**src/rtl/skew_feeder_pkg.sv**
```systemverilog
// Shared constants, FSM state type and lane-delay helper for the skew feeder.
package skew_feeder_pkg;

  localparam logic N_2_S = 1'b0;
  localparam logic S_2_N = 1'b1;
  localparam logic W_2_E = 1'b0;
  localparam logic E_2_W = 1'b1;

  localparam int RSA_DW_DEF = 16;

  typedef enum logic [1:0] {
    IDLE   = 2'd0,
    STREAM = 2'd1,
    DRAIN  = 2'd2
  } state_t;

  // Extra cycles lane j waits beyond the one-cycle input register.
  function automatic int lane_delay(input int j, input int y, input logic d);
    return (d == S_2_N) ? (y - 1 - j) : j;
  endfunction

endpackage

```
**src/rtl/skew_feeder_if.sv**
```systemverilog
// Upstream vector stream into the skew feeder: valid/ready handshake plus direction.
interface skew_feeder_if
  import skew_feeder_pkg::*;
#(
  parameter int Y      = 4,
  parameter int RSA_DW = RSA_DW_DEF
);

  logic                  dir;
  logic                  in_valid;
  logic                  in_ready;
  logic [Y*RSA_DW-1:0]   in_data;
  logic                  in_last;

  modport master (output dir, in_valid, in_data, in_last, input in_ready);
  modport slave  (input dir, in_valid, in_data, in_last, output in_ready);

endinterface

```
**src/rtl/skew_delay_line.sv**
```systemverilog
// Per-lane register chain of {done, en, data}; output tap chosen by direction.
// Latency 1+TAP0 (sel=0) or 1+TAP1 (sel=1) cycles; no backpressure, always shifts.
module skew_delay_line #(
  parameter int DW   = 16,
  parameter int TAP0 = 0,
  parameter int TAP1 = 0
) (
  input  logic          clk,
  input  logic          sys_rst,
  input  logic          sel,
  input  logic [DW-1:0] in_data,
  input  logic          in_en,
  input  logic          in_done,
  output logic [DW-1:0] out_data,
  output logic          out_en,
  output logic          out_done
);

  localparam int DEPTH = ((TAP0 > TAP1) ? TAP0 : TAP1) + 1;

  logic [DEPTH-1:0][DW+1:0] chain;
  logic [DW+1:0]            tap;

  always_ff @(posedge clk or negedge sys_rst) begin
    if (!sys_rst) begin
      chain <= '0;
    end else begin
      chain[0] <= {in_done, in_en, in_data};
      for (int k = 1; k < DEPTH; k++) begin
        chain[k] <= chain[k-1];
      end
    end
  end

  assign tap = sel ? chain[TAP1] : chain[TAP0];
  assign {out_done, out_en, out_data} = tap;

endmodule

```
**src/rtl/skew_feeder.sv**
```systemverilog
// Skews accepted vectors across Y PE columns (lane j delayed 1+d(j) cycles, d set by dir).
// in_ready drops for Y drain cycles after the last beat so packets never overlap.
module skew_feeder
  import skew_feeder_pkg::*;
#(
  parameter int Y      = 4,
  parameter int L      = 4,
  parameter int RSA_DW = RSA_DW_DEF
) (
  input  logic                clk,
  input  logic                sys_rst,
  skew_feeder_if.slave        s,
  output logic [Y*RSA_DW-1:0] B_data,
  output logic [Y-1:0]        new_cal_en,
  output logic [Y-1:0]        new_cal_done,
  output logic                busy,
  output logic                len_err
);

  localparam int CW  = $clog2(L + 1);
  localparam int DCW = $clog2(Y + 1);

  state_t         state, state_nx;
  logic [CW-1:0]  cnt, cnt_nx;
  logic [DCW-1:0] dcnt, dcnt_nx;
  logic           dir_q, dir_nx;
  logic           len_err_nx;
  logic           accept;
  logic           at_limit;
  logic           beat_last;
  logic           force_last;

  assign s.in_ready = (state != DRAIN);
  assign accept     = s.in_valid && s.in_ready;
  // cnt holds beats accepted before this one, so L-1 means this is the L-th.
  assign at_limit   = (cnt == CW'(L - 1));
  assign beat_last  = s.in_last || at_limit;
  assign force_last = at_limit && !s.in_last;
  assign busy       = (state != IDLE);

  always_ff @(posedge clk or negedge sys_rst) begin
    if (!sys_rst) begin
      state   <= IDLE;
      cnt     <= '0;
      dcnt    <= '0;
      dir_q   <= N_2_S;
      len_err <= 1'b0;
    end else begin
      state   <= state_nx;
      cnt     <= cnt_nx;
      dcnt    <= dcnt_nx;
      dir_q   <= dir_nx;
      len_err <= len_err_nx;
    end
  end

  always_comb begin
    state_nx   = state;
    cnt_nx     = cnt;
    dcnt_nx    = dcnt;
    dir_nx     = dir_q;
    len_err_nx = 1'b0;
    case (state)
      IDLE: begin
        if (accept) begin
          dir_nx = s.dir;
          cnt_nx = CW'(1);
          if (beat_last) begin
            state_nx   = DRAIN;
            dcnt_nx    = '0;
            len_err_nx = force_last;
          end else begin
            state_nx = STREAM;
          end
        end
      end
      STREAM: begin
        if (accept) begin
          cnt_nx = cnt + CW'(1);
          if (beat_last) begin
            state_nx   = DRAIN;
            dcnt_nx    = '0;
            len_err_nx = force_last;
          end
        end
      end
      DRAIN: begin
        if (dcnt == DCW'(Y - 1)) begin
          state_nx = IDLE;
          cnt_nx   = '0;
          dcnt_nx  = '0;
        end else begin
          dcnt_nx = dcnt + DCW'(1);
        end
      end
      default: begin
        state_nx = IDLE;
        cnt_nx   = '0;
        dcnt_nx  = '0;
      end
    endcase
  end

  for (genvar j = 0; j < Y; j++) begin : g_lane
    localparam int D_NS = lane_delay(j, Y, N_2_S);
    localparam int D_SN = lane_delay(j, Y, S_2_N);

    logic [RSA_DW-1:0] lane_in;
    logic [RSA_DW-1:0] lane_out;

    // Idle cycles inject zeros so bubbles travel down the chain as zeros.
    assign lane_in = accept ? s.in_data[j*RSA_DW +: RSA_DW] : '0;

    skew_delay_line #(
      .DW   (RSA_DW),
      .TAP0 (D_NS),
      .TAP1 (D_SN)
    ) u_dl (
      .clk      (clk),
      .sys_rst  (sys_rst),
      .sel      (dir_q == S_2_N),
      .in_data  (lane_in),
      .in_en    (accept),
      .in_done  (accept && beat_last),
      .out_data (lane_out),
      .out_en   (new_cal_en[j]),
      .out_done (new_cal_done[j])
    );

    assign B_data[j*RSA_DW +: RSA_DW] = lane_out;
  end

endmodule
```
**src/flat_wrapper.sv**
```systemverilog
// flat-port wrapper written by rule: the top's interface ports become plain ports
module skew_feeder_flat import skew_feeder_pkg::*;
#(
  parameter int Y      = 4,
  parameter int L      = 4,
  parameter int RSA_DW = RSA_DW_DEF
)
  (clk, sys_rst, B_data, new_cal_en, new_cal_done, busy, len_err, s_dir, s_in_valid, s_in_data, s_in_last, s_in_ready);
  skew_feeder_if #(.Y(Y), .RSA_DW(RSA_DW)) s_i ();
  input  logic clk;
  input  logic sys_rst;
  output logic [Y*RSA_DW-1:0] B_data;
  output logic [Y-1:0] new_cal_en;
  output logic [Y-1:0] new_cal_done;
  output logic busy;
  output logic len_err;
  input wire logic [$bits(s_i.dir)-1:0] s_dir;
  input wire logic [$bits(s_i.in_valid)-1:0] s_in_valid;
  input wire logic [$bits(s_i.in_data)-1:0] s_in_data;
  input wire logic [$bits(s_i.in_last)-1:0] s_in_last;
  output wire logic [$bits(s_i.in_ready)-1:0] s_in_ready;
  assign s_i.dir = s_dir;
  assign s_i.in_valid = s_in_valid;
  assign s_i.in_data = s_in_data;
  assign s_i.in_last = s_in_last;
  assign s_in_ready = s_i.in_ready;
  skew_feeder #(.Y(Y), .L(L), .RSA_DW(RSA_DW)) u_core (.clk(clk), .sys_rst(sys_rst), .s(s_i), .B_data(B_data), .new_cal_en(new_cal_en), .new_cal_done(new_cal_done), .busy(busy), .len_err(len_err));
endmodule
```
**config.mk**
```make
export PLATFORM = ihp-sg13g2
export DESIGN_NAME = skew_feeder_flat
export DESIGN_NICKNAME = d
export VERILOG_FILES = /design/src/rtl/skew_feeder_pkg.sv /design/src/rtl/skew_feeder_if.sv /design/src/rtl/skew_delay_line.sv /design/src/rtl/skew_feeder.sv /design/src/flat_wrapper.sv
export SDC_FILE = /design/constraint.sdc
export NUM_CORES = 1
export LEC_CHECK = 0
export ABC_AREA = 1
export ABC_CLOCK_PERIOD_IN_PS = 900
export BUFFER_PORTS_ARGS = -buffer_cell sg13g2_buf_4
export CAP_MARGIN = 20
export CORE_ASPECT_RATIO = 1.2
export CORE_MARGIN = 18
export CORE_UTILIZATION = 49
export DETAILED_ROUTE_END_ITERATION = 8
export GPL_TIMING_DRIVEN = 0
export HOLD_SLACK_MARGIN = 0.1
export PLACE_DENSITY_LB_ADDON = 0.25
export SETUP_SLACK_MARGIN = 0.2
export SYNTH_ARGS = -nofsm -noshare
export SYNTH_HDL_FRONTEND = slang
export SYNTH_SLANG_ARGS = --single-unit
```
**constraint.sdc**
```tcl
create_clock -name clk -period 0.9 [get_ports clk]
set_clock_uncertainty 0.15 [all_clocks]
set_input_delay 0.18 -clock clk [delete_from_list [all_inputs] [get_ports clk]]
set_output_delay 0.18 -clock clk [all_outputs]
set_load 0.03 [all_outputs]
```
**ihp-sg13g2_excerpts/config.mk**
```make
# Excerpt of ihp-sg13g2/config.mk
# The design's config.mk overrides what is set with ?=.
export DONT_USE_CELLS += \
sg13g2_lgcp_1 \
sg13g2_sighold \
sg13g2_slgcp_1 \
sg13g2_dfrbp_2
export IO_PLACER_V ?= Metal2
export IO_PLACER_H ?= Metal3
export MIN_ROUTING_LAYER    ?= Metal2
export MAX_ROUTING_LAYER    ?= Metal5
```
**ihp-sg13g2_excerpts/tech.lef**
```lef
# Excerpt of ihp-sg13g2/lef/sg13g2_tech.lef
LAYER Metal2
  TYPE ROUTING ;
  DIRECTION VERTICAL ;
  PITCH 0.48 ;
  WIDTH 0.20 ;
END Metal2
LAYER Metal3
  TYPE ROUTING ;
  DIRECTION HORIZONTAL ;
  PITCH 0.42 ;
  WIDTH 0.20 ;
END Metal3
LAYER Metal4
  TYPE ROUTING ;
  DIRECTION VERTICAL ;
  PITCH 0.48 ;
  WIDTH 0.20 ;
END Metal4
LAYER Metal5
  TYPE ROUTING ;
  DIRECTION HORIZONTAL ;
  PITCH 0.42 ;
  WIDTH 0.20 ;
END Metal5
# Excerpt of ihp-sg13g2/lef/sg13g2_stdcell.lef
SITE CoreSite
  CLASS CORE ;
  SIZE 0.48 BY 3.78 ;
END CoreSite
```
**ihp-sg13g2_excerpts/setRC.tcl**
```tcl
# Excerpt of ihp-sg13g2/setRC.tcl
# kohm/um and pF/um, for estimates until the routed wires are extracted.
set_layer_rc -layer Metal2 -resistance 2.53519E-03 -capacitance 1.69121E-04
set_layer_rc -layer Metal3 -resistance 1.54329E-03 -capacitance 1.82832E-04
set_layer_rc -layer Metal4 -resistance 6.31424E-04 -capacitance 1.66454E-04
set_layer_rc -layer Metal5 -resistance 6.84051E-04 -capacitance 8.57431E-05
set_wire_rc -signal -resistance 2.07259E-03 -capacitance 1.73072E-04
set_wire_rc -clock -resistance 2.48603E-03 -capacitance 1.44812E-04
```
**ihp-sg13g2_excerpts/cells.lib**
```liberty
/* An excerpt, not the whole library; the values are those that the flow read. It holds, for a
   selection of cell families, the type with the most total area after synthesis of the first run.
   It also covers part of the worst setup path after synthesis of the first run. Some of that path's
   arcs have their delay table, in full. Of an arc's conditions, only those that set its delay on
   the path are kept. Further tables are examples, with their first few index points only. Other
   cells, attributes and tables are omitted. */
/* ihp-sg13g2/lib/sg13g2_stdcell_typ_1p20V_25C.lib */
library (sg13g2_stdcell_typ_1p20V_25C) {
  delay_model : table_lookup;
  capacitive_load_unit (1,pf);
  leakage_power_unit : "1pW";
  time_unit : "1ns";
  voltage_unit : "1V";
  input_threshold_pct_fall : 50;
  input_threshold_pct_rise : 50;
  nom_temperature : 25;
  nom_voltage : 1.2;
  output_threshold_pct_fall : 50;
  output_threshold_pct_rise : 50;
  slew_lower_threshold_pct_fall : 20;
  slew_lower_threshold_pct_rise : 20;
  slew_upper_threshold_pct_fall : 80;
  slew_upper_threshold_pct_rise : 80;
  operating_conditions (sg13g2_stdcell_typ_1p20V_25C) {
    process : 1;
    temperature : 25;
    voltage : 1.2;
  }
  lu_table_template (TIMING_DELAY_7x7ds1) {
    variable_1 : input_net_transition;
    variable_2 : total_output_net_capacitance;
  }
  power_lut_template (passive_POWER_7x1ds1) {
    variable_1 : input_transition_time;
  }
  cell (sg13g2_a21oi_1) {
    area : 9.072;
    pin (Y) {
      direction : "output";
      function : "!((A1*A2)+B1)";
      timing () {
        related_pin : "B1";
        timing_sense : negative_unate;
        timing_type : combinational;
        when : "(A1 * !A2)";
        cell_rise (TIMING_DELAY_7x7ds1) {
          index_1 ("0.0186, 0.0966, 0.174, 0.3294, 0.6408, 1.263, 2.5074");
          index_2 ("0.001, 0.0234, 0.039, 0.0648, 0.108, 0.18, 0.3");
          values ( \
            "0.0442518, 0.177882, 0.26846, 0.41776, 0.667508, 1.08338, 1.7764", \
            "0.0714742, 0.213119, 0.303945, 0.453705, 0.703854, 1.11994, 1.81422", \
            "0.0880628, 0.246723, 0.338496, 0.488213, 0.738568, 1.15557, 1.84807", \
            "0.110441, 0.306734, 0.407092, 0.56081, 0.811394, 1.22783, 1.92065", \
            "0.141166, 0.397947, 0.520893, 0.695059, 0.958079, 1.3774, 2.0701", \
            "0.181362, 0.523613, 0.681658, 0.900786, 1.2082, 1.66193, 2.36418", \
            "0.233712, 0.687653, 0.901985, 1.1898, 1.58521, 2.13159, 2.91669" \
          );
        }
      }
    }
    pin (A1) {
      direction : "input";
      capacitance : 0.00301392;
    }
    pin (A2) {
      direction : "input";
      capacitance : 0.00304949;
    }
    pin (B1) {
      direction : "input";
      capacitance : 0.00287829;
    }
  }
  cell (sg13g2_buf_2) {
    area : 9.072;
    pin (X) {
      direction : "output";
      function : "A";
      timing () {
        related_pin : "A";
        timing_sense : positive_unate;
        timing_type : combinational;
        cell_rise (TIMING_DELAY_7x7ds1) {
          index_1 ("0.0186, 0.0966, 0.174, 0.3294, 0.6408, 1.263, 2.5074");
          index_2 ("0.001, 0.0468, 0.078, 0.1296, 0.216, 0.36, 0.6");
          values ( \
            "0.0560683, 0.126202, 0.169967, 0.241918, 0.362315, 0.562233, 0.895548", \
            "0.0935084, 0.164723, 0.20844, 0.280341, 0.400506, 0.601202, 0.934418", \
            "0.117733, 0.190429, 0.234213, 0.306203, 0.42641, 0.626761, 0.960431", \
            "0.152792, 0.229717, 0.272788, 0.344359, 0.46425, 0.664215, 0.997503", \
            "0.200937, 0.287749, 0.330368, 0.401223, 0.520785, 0.719891, 1.05289", \
            "0.26609, 0.368462, 0.411913, 0.48229, 0.601108, 0.800279, 1.13212", \
            "0.354724, 0.48041, 0.528316, 0.600564, 0.719995, 0.917843, 1.24889" \
          );
        }
      }
    }
    pin (A) {
      direction : "input";
      capacitance : 0.00261926;
    }
  }
  cell (sg13g2_dfrbpq_1) {
    area : 48.9888;
    cell_leakage_power : 510.516;
    pin (Q) {
      direction : "output";
      function : "IQ";
      timing () {
        related_pin : "CLK";
        timing_sense : non_unate;
        timing_type : rising_edge;
        cell_rise (TIMING_DELAY_7x7ds1) {
          index_1 ("0.0186, 0.0966, 0.174, 0.3294, 0.6408, 1.263, 2.5074");
          index_2 ("0.001, 0.0234, 0.039, 0.0648, 0.108, 0.18, 0.3");
          values ( \
            "0.156312, 0.221556, 0.264872, 0.336742, 0.456284, 0.655461, 0.98727", \
            "0.193883, 0.259702, 0.303134, 0.374646, 0.494267, 0.693571, 1.02603", \
            "0.219552, 0.28525, 0.328671, 0.400172, 0.519756, 0.718981, 1.05283", \
            "0.258003, 0.323679, 0.367198, 0.438686, 0.558207, 0.75734, 1.0894", \
            "0.313349, 0.378983, 0.422406, 0.494019, 0.613563, 0.812697, 1.14462", \
            "0.389671, 0.455303, 0.498808, 0.570266, 0.689911, 0.889149, 1.22102", \
            "0.492522, 0.55849, 0.601935, 0.673454, 0.793027, 0.992345, 1.32417" \
          );
        }
      }
    }
    pin (CLK) {
      direction : "input";
      capacitance : 0.00276968;
      internal_power () {
        rise_power (passive_POWER_7x1ds1) {
          index_1 ("0.0186, 0.0966");
          values ( \
            "0.0110468, 0.0106605" \
          );
        }
      }
    }
    pin (D) {
      direction : "input";
      capacitance : 0.00141962;
    }
    pin (RESET_B) {
      direction : "input";
      capacitance : 0.00508666;
    }
    ff (IQ,IQN) {
      clear : "RESET_B'";
      clocked_on : "CLK";
      next_state : "D";
    }
  }
  cell (sg13g2_mux2_1) {
    area : 18.144;
    cell_leakage_power : 246.339;
    pin (X) {
      direction : "output";
      function : "(!S*A0)+(S*A1)";
    }
    pin (A0) {
      direction : "input";
      capacitance : 0.00278055;
    }
    pin (A1) {
      direction : "input";
      capacitance : 0.00288461;
    }
    pin (S) {
      direction : "input";
      capacitance : 0.00505031;
    }
  }
  cell (sg13g2_nor2b_2) {
    area : 12.7008;
    cell_leakage_power : 219.031;
    pin (Y) {
      direction : "output";
      function : "!(A+!B_N)";
    }
    pin (A) {
      direction : "input";
      capacitance : 0.00567165;
    }
    pin (B_N) {
      direction : "input";
      capacitance : 0.00268047;
    }
  }
}
```
# Word-level counts from Yosys, hierarchy flattened
# Cells that the tools add are included.
# word_totals
ff_bits	262
in_bits	69
out_inout_bits	75
elab_cells	69
# classes
add_sub_neg	2
n_eq_ne	11
muxes	25
n_reduce_logical	12
# op_table
cell	n
2-to-1 mux 18 bit	4
2-to-1 mux 16 bit	4
2-to-1 mux 3 bit	6
!= test 2 x 1 -> 1 bit (second input constant)	6
2-to-1 mux 2 bit	5
one-hot mux 3 bit (3 select lines)	1
adder 3 x 1 -> 3 bit (second input constant)	2
== test 3 x 2 -> 1 bit (second input constant)	2
one-hot mux 2 bit (3 select lines)	1
one-hot mux 3 bit (2 select lines)	1
AND reduction 2 bit	2
AND reduction 4 bit	1
logical AND 1 bit	3
2-to-1 mux 1 bit	3
AND reduction 3 bit	1
== test 2 x 1 -> 1 bit (second input constant)	1
== test 2 bit (second input constant)	1
logical NOT 2 bit	1
!= test 2 bit (second input constant)	1
nonzero test 2 bit	1
OR reduction 2 bit	1
logical NOT 1 bit	1
logical OR 1 bit	1

# Logic depth before layout (Yosys ltp)
# Gate-level depths: netlist of the first run.
# depth
depth_word	5
mapped_depth	7
depth_no_buf	7

# Hierarchy
# A second synthesis of the first run with hierarchy kept.
# hier_totals
hier_cells	621
area_unflattened_um2	16812.2
# modules_own_cells
mod	n_inst	cells_per_inst	area_each_um2	seq_area_each_um2
skew_delay_line (u_core.g_lane[0].u_dl ...)	2	130	4140.5	3527.2
skew_delay_line (u_core.g_lane[1].u_dl ...)	2	112	3258.7	2645.4
skew_feeder	1	137	2014.0	489.9

# Worst setup path after synthesis of the first run
# No wires, ideal clock.
# synth_path
kind	register to output
start	register u_core.dir_q
end	output new_cal_done[0]
arrival_time_ns	0.657
t_required_ns	0.570
path_slack_ns	-0.087
path_stages_with_launch	6
n_path_buf	3
path_cell_list	dfrbpq_1 > buf_2 > buf_2 > nor2_1 > a21oi_1 > buf_1
# synth_via
elab_chain_cells	1
# synth_lines
element	line_no	text
start, declared	skew_feeder.sv:26	logic dir_q, dir_nx;
start signal, assigned	skew_feeder.sv:52	dir_q <= dir_nx;
2-to-1 mux 18 bit	skew_delay_line.sv:35	assign tap = sel ? chain[TAP1] : chain[TAP0];
end, declared	flat_wrapper.sv:14	output logic [Y-1:0] new_cal_done;
# No other way between the ends.

# Worst setup path after layout of the first run
# layout_path
start	register u_core.dir_q
end	output new_cal_en[3]
# layout_via
elab_chain_cells	1
# layout_lines
element	line_no	text
2-to-1 mux 18 bit	skew_delay_line.sv:35	
end, declared	flat_wrapper.sv:13	output logic [Y-1:0] new_cal_en;
# No other way between the ends.

# Use of the excerpt's cells after synthesis of the first run
# synth_cells_by_type
lib_cell	n	total_area_um2
dfrbpq_1	242	11855.3
mux2_1	65	1179.4
nor2b_2	50	635.0
a21oi_1	6	54.4
buf_2	4	36.3
other types (16)	103	1092.3
total	470	14852.7

# Worst setup path after synthesis of the first run, arc by arc
# No wires, ideal clock.
# synth_launch
kind	register to output
launch_clk_at_ns	0.0000
# synth_path_arcs
lib_cell	pins	edge_in_out	input_slew_ns	load_cap_pF	cell_delay_ns	out_arrival_ns
dfrbpq_1	CLK -> Q	rise -> rise	0.0000	0.0027	0.1522	0.1522
buf_2	A -> X	rise -> rise	0.0235	0.0336	0.1084	0.2606
buf_2	A -> X	rise -> rise	0.0784	0.0363	0.1394	0.4000
nor2_1	A -> Y	rise -> fall	0.0845	0.0028	0.0529	0.4529
a21oi_1	B1 -> Y	fall -> rise	0.0327	0.0023	0.0570	0.5099
buf_1	A -> X	rise -> rise	0.0486	0.0300	0.1468	0.6567
# synth_path_end
arrival_time_ns	0.6567
t_required_ns	0.5700
path_slack_ns	-0.0867

==> flow_summary.ini, run 1 <==
[run_status]
status = finished with violations
failed_checks = negative hold slack, negative setup slack

[sta]
period_needed_ps = 1420
relSlewSlack = 0.936
whs_ps = -79.5
setup_viol = 148
slew_violations = 0
rsz0062_at_grt = true
fin_crit_sh = 1.58
final-hold-violation-count = 2
max_slew.worst_pin.slew_ps = 160
worst_slack_ps = -521
drv_fanout = 0
fmax_ghz = 0.704

[placement]
place.gp.congestion = 0.512
place_ws_ps = -986
numPortBuffers = 143
place_hpwl_um = 17300
placed_cells_incl_taps = 671

[pwr]
p_per_area_nw_per_um2 = 1620
switching_share = 0.197
power.internal_mw = 30.0
power_frac_seq = 0.469
pwr-share-comb = 0.289
switchingPower_mw = 7.37
power_mw = 37.4
power_frac_clock = 0.242
vdd_ir_drop_max_uv = 60300
p_leak_nw = 739

[final_layout]
layout_common_cells = dfrbpq_1, buf_8, buf_4
num-nets-final = 889
instances_no_fill = 820
syn2layout_area_growth_pct = 55.6
n_fill_cell = 967
n_antenna_cell = 0
mostFrequentLayoutCell = dfrbpq_1
drive_above_1_share = 0.560

[die]
core_area_sq_um = 29900
die_x_um = 195
tap_cells = 0
rows = 50
die-area_sq_um = 44200
die_y_um = 227
initial_core_util = 0.496
io_pins = 144

[route]
dr.pass1.iters = 4
ant_nets = 0
wl_per_cell_um = 31.8
vias = 4492
drc = 0
wl_um = 26100
via_per_inst = 5.48
drtIter0Drc = 162

[setup_path]
crit_type = reg2out
cp_cell_sequence = buf_8, buf_16, buf_16, buf_16, nand2_2, o21ai_1, buf_2, buf_8
crit_arrival_ps = 1090
slowest_stage = dfrbpq_1
crit_fanout = 8
critical_path.most_common_cell = buf_16
cp.required_ps = 570
worstSetupEndpointType = output pin
path_delay_family = buffers and inverters
path_buf_inv = 6
worstSetupStartpointType = register
critPathMaxStageDelay_ps = 180

[logic_synthesis]
synth_cell_types = 21
syn_area_per_cell_sq_um = 31.6
ys_seq_elements = 242
syn-instance-count = 470
synth_area_leader_cell = dfrbpq_1
yosys_warnings = 1
yosysSeqAreaShare = 0.798
synthTopCellsByArea = dfrbpq_1, mux2_1, nor2b_2, buf_16, nand2_1
synth_top_area_share = 0.798
synth_area_sq_um = 14900
syn_nets = 539

[clock_tree]
cts_tree = built
cts-root-buf = buf_8
cts.reportedPaths.clkPinSlew_ps = 20
cts_buffers = 40
cts_max_level = 3
clk_latency_ps = 280
cts.path.max_buffers = 3
cts_sinks = 242

[global_route]
grt_antenna_before_repair = 0
grt.total_usage = 0.0775
grt_first_pass_wirelength_um = 38900
grt_max_degree = 9
grt.overflow.total = 0
grt_pass1_vias = 4908

[hold_path]
hold_path_class = in2reg

[run]
maxCapViolCount = 0
==> kinds of logic (layout without fill, tap and decap cells) <==
group | Yosys count | in the layout | share of synthesized area
simple gates | 114 | 114 | 0.0776
buf+inv | 35 | 385 | 0.0359
flops | 242 | 242 | 0.798
xor+xnor | 1 | 1 | 0.000977
mux | 65 | 65 | 0.0794
compound gates | 13 | 13 | 0.00794
==> worst reg2reg max path: cells and delay by family, from the launching register on <==
family / cells / stage delay [ps]
buf+inv: 7 / 490
simple gates: 3 / 220
flops: 1 / 210
==> worst paths after layout <==
kind                                                               start                                        end  slack, ps  depth (start not counted)
min in group asynchronous                                        sys_rst  u_core.g_lane[1].u_dl.chain[52]$_DFF_PN0_        130                          3
worst max-delay path                            u_core.dir_q$_DFFE_PN0P_                              new_cal_en[3]       -520                          8
worst max register to register               u_core.state[1]$_DFFE_PN0P_   u_core.g_lane[0].u_dl.chain[9]$_DFF_PN0_       -280                         10
worst min-delay path                                          s_in_valid                   u_core.len_err$_DFF_PN0_        -80                          3
max in group asynchronous                                        sys_rst  u_core.g_lane[3].u_dl.chain[39]$_DFF_PN0_        210                          5
worst min register to register  u_core.g_lane[1].u_dl.chain[2]$_DFF_PN0_  u_core.g_lane[1].u_dl.chain[20]$_DFF_PN0_         40                          0
==> per-layer routing <==
layer / up-vias / part of all wire / track usage / routed length [um]
Metal1: 2443 / - / - / -
Metal2: 2007 / 0.61 / 0.218 / 16000
Metal3: 42 / 0.38 / 0.105 / 9790
Metal4: 0 / 0.011 / 0.000607 / 288
Metal5: - / 0 / 0 / 0
==> sequential cells by signal, indices dropped and copies added, names as in the netlist <==
name and count:
u_core.state 2, u_core.dcnt 3, u_core.dir_q 1, u_core.g_lane.u_dl.chain 232
u_core.len_err 1, u_core.cnt 3
==> timing repair <==
action / 4_1_cts / 5_1_grt
setup buffers: 26 / 15
resized for setup: 234 / 58
endpoints found under the hold margin: 239 / 171
gates cloned: 0 / 0
hold buffers: 65 / 1
endpoints found under the setup margin: 373 / 208
pin swaps: 11 / 11
==> area by class of cell <==
cell class,instances,area (sq um),area share
Sequential cell,242,11900,0.514
Timing Repair Buffer,308,6050,0.262
Multi-Input combinational cell,193,2720,0.118
Clock buffer,42,1710,0.0740
Buffer,24,668,0.0289
Inverter,11,87.1,0.00377
==> metrics by stage <==
step	hold slack [ps]	instance area (sq um)	TNS (ps)	utilization
6_report	-79.5	23100	-50830	0.772
3_5_place_dp	34.2	17600	-173410	0.588
5_1_grt	-103	23100	-59350	0.772
4_1_cts	-132	22600	-49050	0.753
2_1_floorplan	33.6	15100	-499	-
3_3_place_gp	33.9	17200	-264800	0.574
==> cells in the mapped netlist, drive strengths merged <==
| master | number |
|---|---|
| a21oi | 6 |
| buf | 24 |
| dfrbpq | 242 |
| inv | 11 |
| mux2 | 65 |
| nand2 | 30 |
| nand2b | 2 |
| nand3 | 4 |
| nor2 | 11 |
| nor2b | 66 |
| nor3 | 1 |
| o21ai | 7 |
| xnor2 | 1 |
==> power groups by stage <==
stage / Sequential [mW] / Clock [mW] / Combinational (mW)
6_report: 17.5 / 9.04 / 10.8
5_1_grt: 17.6 / 9.50 / 11.2
4_1_cts: 17.5 / 9.13 / 10.0
3_5_place_dp: 17.6 / 0 / 6.63
3_3_place_gp: 17.6 / 0 / 6.24
2_1_floorplan: 17.4 / 0 / 4.19
No activity file was read; power rests on OpenSTA's default activity.
==> inputs of run 2 (changes only) <==
- SETUP_SLACK_MARGIN: 0.2 -> 0.15
==> run 2 against run 1 <==
Compared with the run above: the flow still finishes with violations (negative hold slack, negative setup slack); combinational power down 4%; register-to-register slack better by 20 ps; hold slack improved by 0.76 ps; via count increased by 4.6%; sequential cell count did not move; final cell count grew 0.37%; core utilization decreased by 1.1 points; clock power is 0.4% higher; worst setup slack improved by 22 ps; non-clock buffer count rose by 3; sequential share of layout area is 0.79 points higher; largest power group unchanged.
==> flow_summary.ini, run 2 (same netlist as run 1, synthesis figures left out) <==
[setup_path]
path_buf_inv = 5
cp.required_ps = 570
crit_arrival_ps = 1070
crit_fanout = 8
ff2ff_path_depth = 10
worstSetupStartpointType = register
timing.rr.start = u_core.state[1]$_DFFE_PN0P_
r2r_slack_ps = -260
path_delay_family = buffers and inverters
worstSetupEndpointType = output pin
cp.depth = 6
cp_cell_sequence = buf_8, buf_16, buf_8, buf_16, mux2_2, buf_8
critPathMaxStageDelay_ps = 190
critical_path.most_common_cell = buf_8
r2r-end = u_core.g_lane[3].u_dl.chain[0]$_DFF_PN0_
slowest_stage = dfrbpq_2
crit_type = reg2out

[sta]
relSlewSlack = 0.906
setup_viol = 149
fmax_ghz = 0.715
rsz0062_at_grt = true
drv_fanout = 0
period_needed_ps = 1400
worst_slack_ps = -499
slew_violations = 0
final-hold-violation-count = 2
max_slew.worst_pin.slew_ps = 237
fin_crit_sh = 1.55
whs_ps = -78.8

[route]
wl_per_cell_um = 33.1
ant_nets = 0
drc = 0
wl_um = 27200
drtIter0Drc = 237
dr.pass1.iters = 4
via_per_inst = 5.71
vias = 4697

[final_layout]
mostFrequentLayoutCell = dfrbpq_1
utilization = 0.760
reg_top3 = u_core.g_lane.u_dl.chain: 232 flops, u_core.cnt: 3 flops, u_core.dcnt: 3 flops
largest_register_ffs = 232
layout_common_cells = dfrbpq_1, buf_4, buf_8
syn2layout_area_growth_pct = 53.3
num-nets-final = 892
drive_above_1_share = 0.546
n_antenna_cell = 0
n_fill_cell = 944
regMostFlops = u_core.g_lane.u_dl.chain

[die]
tap_cells = 0
die_x_um = 195
rows = 50
initial_core_util = 0.496
io_pins = 144
die-area_sq_um = 44200
die_y_um = 227
core_area_sq_um = 29900

[global_route]
grt_max_degree = 9
grt.total_usage = 0.0783
grt.overflow.total = 0
grt_pass1_vias = 4968
grt_antenna_before_repair = 0
grt_first_pass_wirelength_um = 39100

[hold_path]
hold_path_class = in2reg
hold_start = s_in_valid
min_path_cells = 3
hold_path_end = u_core.len_err$_DFF_PN0_

[pwr]
p_leak_nw = 757
p_per_area_nw_per_um2 = 1630
vdd_ir_drop_max_uv = 21400
power_mw = 37.0

[clock_tree]
cts_tree = built
cts.reportedPaths.clkPinSlew_ps = 20
cts_buffers = 40
cts-root-buf = buf_8
cts_max_level = 3
cts.path.max_buffers = 3
cts_hold_buffers = 66
clk_latency_ps = 290
cts_sinks = 242

[run_status]
status = finished with violations
failed_checks = negative hold slack, negative setup slack

[placement]
place.gp.congestion = 0.537
place_hpwl_um = 17500
place_ws_ps = -987
numPortBuffers = 143

[run]
maxCapViolCount = 0
run 2: cell types whose count changed in the layout (fill, tap and decap cells not counted), moves of 3 or more:
cell / delta
nand2_1: +8
nand2_2: -8
buf_16: -5
buf_2: +4
buf_4: +4
nor2b_2: +3
buf_8: -12
nor2b_1: -3
buf_1: +12
run 2: repair_timing:
item	in CTS	in global routing
setup buffers	25	18
pin swaps	11	13
setup endpoints to repair	388	210
gates resized for setup	210	48
hold endpoints to repair	241	174
run 2: tightest hold or removal path: stages:
cell and delay (ps):
buf_4 70, nand2_2 40, nor3_2 30
run 2: worst max path at each step:
stage,to,from
floorplan,B_data[0],u_core.dir_q$_DFFE_PN0P_
finish,B_data[1],u_core.dir_q$_DFFE_PN0P_
global placement,u_core.g_lane[0].u_dl.chain[60]$_DFF_PN0_,sys_rst
global route,B_data[1],u_core.dir_q$_DFFE_PN0P_
detailed placement,u_core.g_lane[1].u_dl.chain[14]$_DFF_PN0_,u_core.state[1]$_DFFE_PN0P_
CTS,new_cal_en[3],u_core.dir_q$_DFFE_PN0P_
run 2: layout make-up:
cell class              count  area [sq um]  share of cell area
plain buffers              24           668              0.0293
inverters                  11          85.3             0.00375
multi-input cells         193          2710               0.119
repair buffers            311          5720               0.251
clock buffers              42          1710              0.0751
flip-flops and latches    242         11900               0.521
run 2: report_power, final:
part	internal [mW]	switching (mW)
clock	6.05	3.03
sequential	17.1	0.441
combinational	6.51	3.89
run 2: stage by stage:
step,setup TNS [ps],area [sq um],std cells
finish,-51030,22800,823
detailed placement,-213360,17600,673
floorplan,-499,15100,470
CTS,-50590,22200,805
global route,-59890,22800,823
global placement,-262830,17200,613
run 2: routing by layer:
layer / wire length (um) / track usage / vias up
Metal1: - / - / 2445
Metal2: 16400 / 0.215 / 2177
Metal3: 10400 / 0.109 / 75
Metal4: 452 / 0.00202 / 0
Metal5: 0 / 0 / -
==> inputs of run 3 (changes only) <==
- ABC_CLOCK_PERIOD_IN_PS: 900 -> 1400
- CORE_UTILIZATION: 49 -> 54
- clock period: 0.9 -> 1.4 ns (I/O delays scaled with it)
==> run 3 against run 2 <==
Compared with the run above: the run ends with negative setup slack unresolved; critical path depth up 2; register-to-register slack better by 440 ps; sequential power down 35%; first-iteration DRC count up 13%; clock power down 35%; via count up 15%; critical path type unchanged; critical endpoint is now new_cal_en[2]; largest power group unchanged.
==> flow_summary.ini, run 3 (same netlist as run 1, synthesis figures left out) <==
[die]
die_x_um = 187
die-area_sq_um = 40800
core_area_sq_um = 26800
rows = 47
initial_core_util = 0.555
die_y_um = 218
tap_cells = 0
io_pins = 144

[setup_path]
r2r-end = u_core.g_lane[1].u_dl.chain[9]$_DFF_PN0_
worstSetupStartpointType = register
r2r_slack_ps = 180
slowest_stage = dfrbpq_2
critPathMaxStageDelay_ps = 180
setup.worst_path.start = u_core.dir_q$_DFFE_PN0P_
crit_path_end = new_cal_en[2]
worstSetupEndpointType = output pin
crit_type = reg2out
crit_arrival_ps = 1130
timing.rr.start = u_core.state[1]$_DFFE_PN0P_
crit_fanout = 8
critical_path.most_common_cell = buf_16
cp.required_ps = 970
ff2ff_path_depth = 9
cp_cell_sequence = buf_8, buf_16, buf_16, buf_16, nand2_2, o21ai_1, buf_2, buf_8

[run]
maxCapViolCount = 0

[run_status]
status = finished with violations
failed_checks = negative setup slack

[sta]
tns_ps = -5680
fin_crit_sh = 1.11
max_slew.worst_pin.slew_ps = 254
final-hold-violation-count = 0
drv_fanout = 0
worst_slack_ps = -159
slew_violations = 0
relSlewSlack = 0.899
rsz0062_at_grt = true
period_needed_ps = 1560
setup_viol = 70
fmax_ghz = 0.641

[placement]
place.gp.congestion = 0.524
numPortBuffers = 143
dpl-instance-area_sq_um = 17400
place_hpwl_um = 17400
place_ws_ps = -517

[global_route]
grt_pass1_vias = 5404
grt.overflow.total = 0
grt_first_pass_wirelength_um = 42700
grt_max_degree = 9
grt.total_usage = 0.0925
grt_antenna_before_repair = 0

[route]
ant_nets = 0
vias = 5408
metal2Wirelength_um = 20300
wl_metal3_um = 10800
wl_per_cell_um = 33.0
wl_um = 31800
dr.pass1.iters = 4
via_per_inst = 5.62
drc = 0
drtIter0Drc = 267
wl_metal4_um = 702

[final_layout]
syn2layout_area_growth_pct = 61.3
multiInputGateArea_sq_um = 2510
num-nets-final = 1031
reg_top3 = u_core.g_lane.u_dl.chain: 232 flops, u_core.cnt: 3 flops, u_core.dcnt: 3 flops
register_area_sq_um = 11900
final_area_sq_um = 24000
n_antenna_cell = 0
drive_above_1_share = 0.322
n_fill_cell = 577
mostFrequentLayoutCell = dfrbpq_1
largest_register_ffs = 232
layout_common_cells = dfrbpq_1, dlygate4sd3_1, buf_4
regMostFlops = u_core.g_lane.u_dl.chain

[hold_path]
hold_path_class = reg2reg

[pwr]
p_per_area_nw_per_um2 = 989
vdd_ir_drop_max_uv = 18200
p_leak_nw = 512
power_mw = 23.7

[clock_tree]
cts-root-buf = buf_8
cts.path.max_buffers = 3
cts_sinks = 242
clk_latency_ps = 290
cts_tree = built
cts_max_level = 3
cts_buffers = 40
cts.reportedPaths.clkPinSlew_ps = 30
==> run 3: cell count changes in the layout (fill, tap and decap cells not counted), sizes merged <==
| cell | previous run | this run |
|---|---|---|
| buf | 311 | 287 |
| dlygate4sd3 | 66 | 229 |
==> run 3: how the worst min path moves through the flow <==
stage	start	end	slack, ps	cells past startpoint
after floorplan	u_core.g_lane[0].u_dl.chain[18]$_DFF_PN0_	u_core.g_lane[0].u_dl.chain[36]$_DFF_PN0_	30	0
after detailed placement	u_core.g_lane[0].u_dl.chain[24]$_DFF_PN0_	u_core.g_lane[0].u_dl.chain[42]$_DFF_PN0_	30	0
after CTS	u_core.g_lane[3].u_dl.chain[36]$_DFF_PN0_	u_core.g_lane[3].u_dl.chain[54]$_DFF_PN0_	50	0
final	u_core.g_lane[2].u_dl.chain[25]$_DFF_PN0_	u_core.g_lane[2].u_dl.chain[43]$_DFF_PN0_	70	0
after global placement	u_core.g_lane[3].u_dl.chain[50]$_DFF_PN0_	u_core.g_lane[3].u_dl.chain[68]$_DFF_PN0_	30	0
after global routing	u_core.g_lane[2].u_dl.chain[25]$_DFF_PN0_	u_core.g_lane[2].u_dl.chain[43]$_DFF_PN0_	70	0
==> run 3: layer usage <==
layer	track usage	share of wire
Metal2	0.273	0.64
Metal3	0.113	0.34
Metal4	0.00381	0.022
Metal5	0	0
==> run 3: timing repair <==
action / CTS / global route
resized for setup: 89 / 39
pin swaps: 2 / 6
endpoints found under the setup margin: 182 / 149
hold buffers: 145 / 85
endpoints found under the hold margin: 234 / 88
setup buffers: 7 / 13
==> run 3: cell type report <==
type / instances / area share
sequential: 242 / 0.495
timing repair buffer: 450 / 0.296
multi-input combinational: 193 / 0.105
clock buffer: 42 / 0.0714
buffer: 24 / 0.0290
inverter: 11 / 0.00348
==> run 3: power by group <==
| part | switching (mW) | total (mW) | internal, mW |
|---|---|---|---|
| Combinational | 2.46 | 6.51 | 4.05 |
| Sequential | 0.327 | 11.3 | 11.0 |
| Clock | 2.01 | 5.90 | 3.89 |
| Total | 4.80 | 23.7 | 18.9 |
==> run 3: worst max-delay path, delay by kind of cell, from the launching register on <==
kind | cells | cell delay, ps
compound gates | 1 | 80
buf+inv | 6 | 540
flops | 1 | 180
simple gates | 1 | 40
==> run 3: stage by stage <==
stage,cells,hold WS [ps],util
3_5_place_dp,672,34.2,0.648
2_1_floorplan,470,33.6,-
3_3_place_gp,613,33.8,0.632
6_report,962,70.9,0.894
4_1_cts,865,51.6,0.829
5_1_grt,962,70.6,0.894
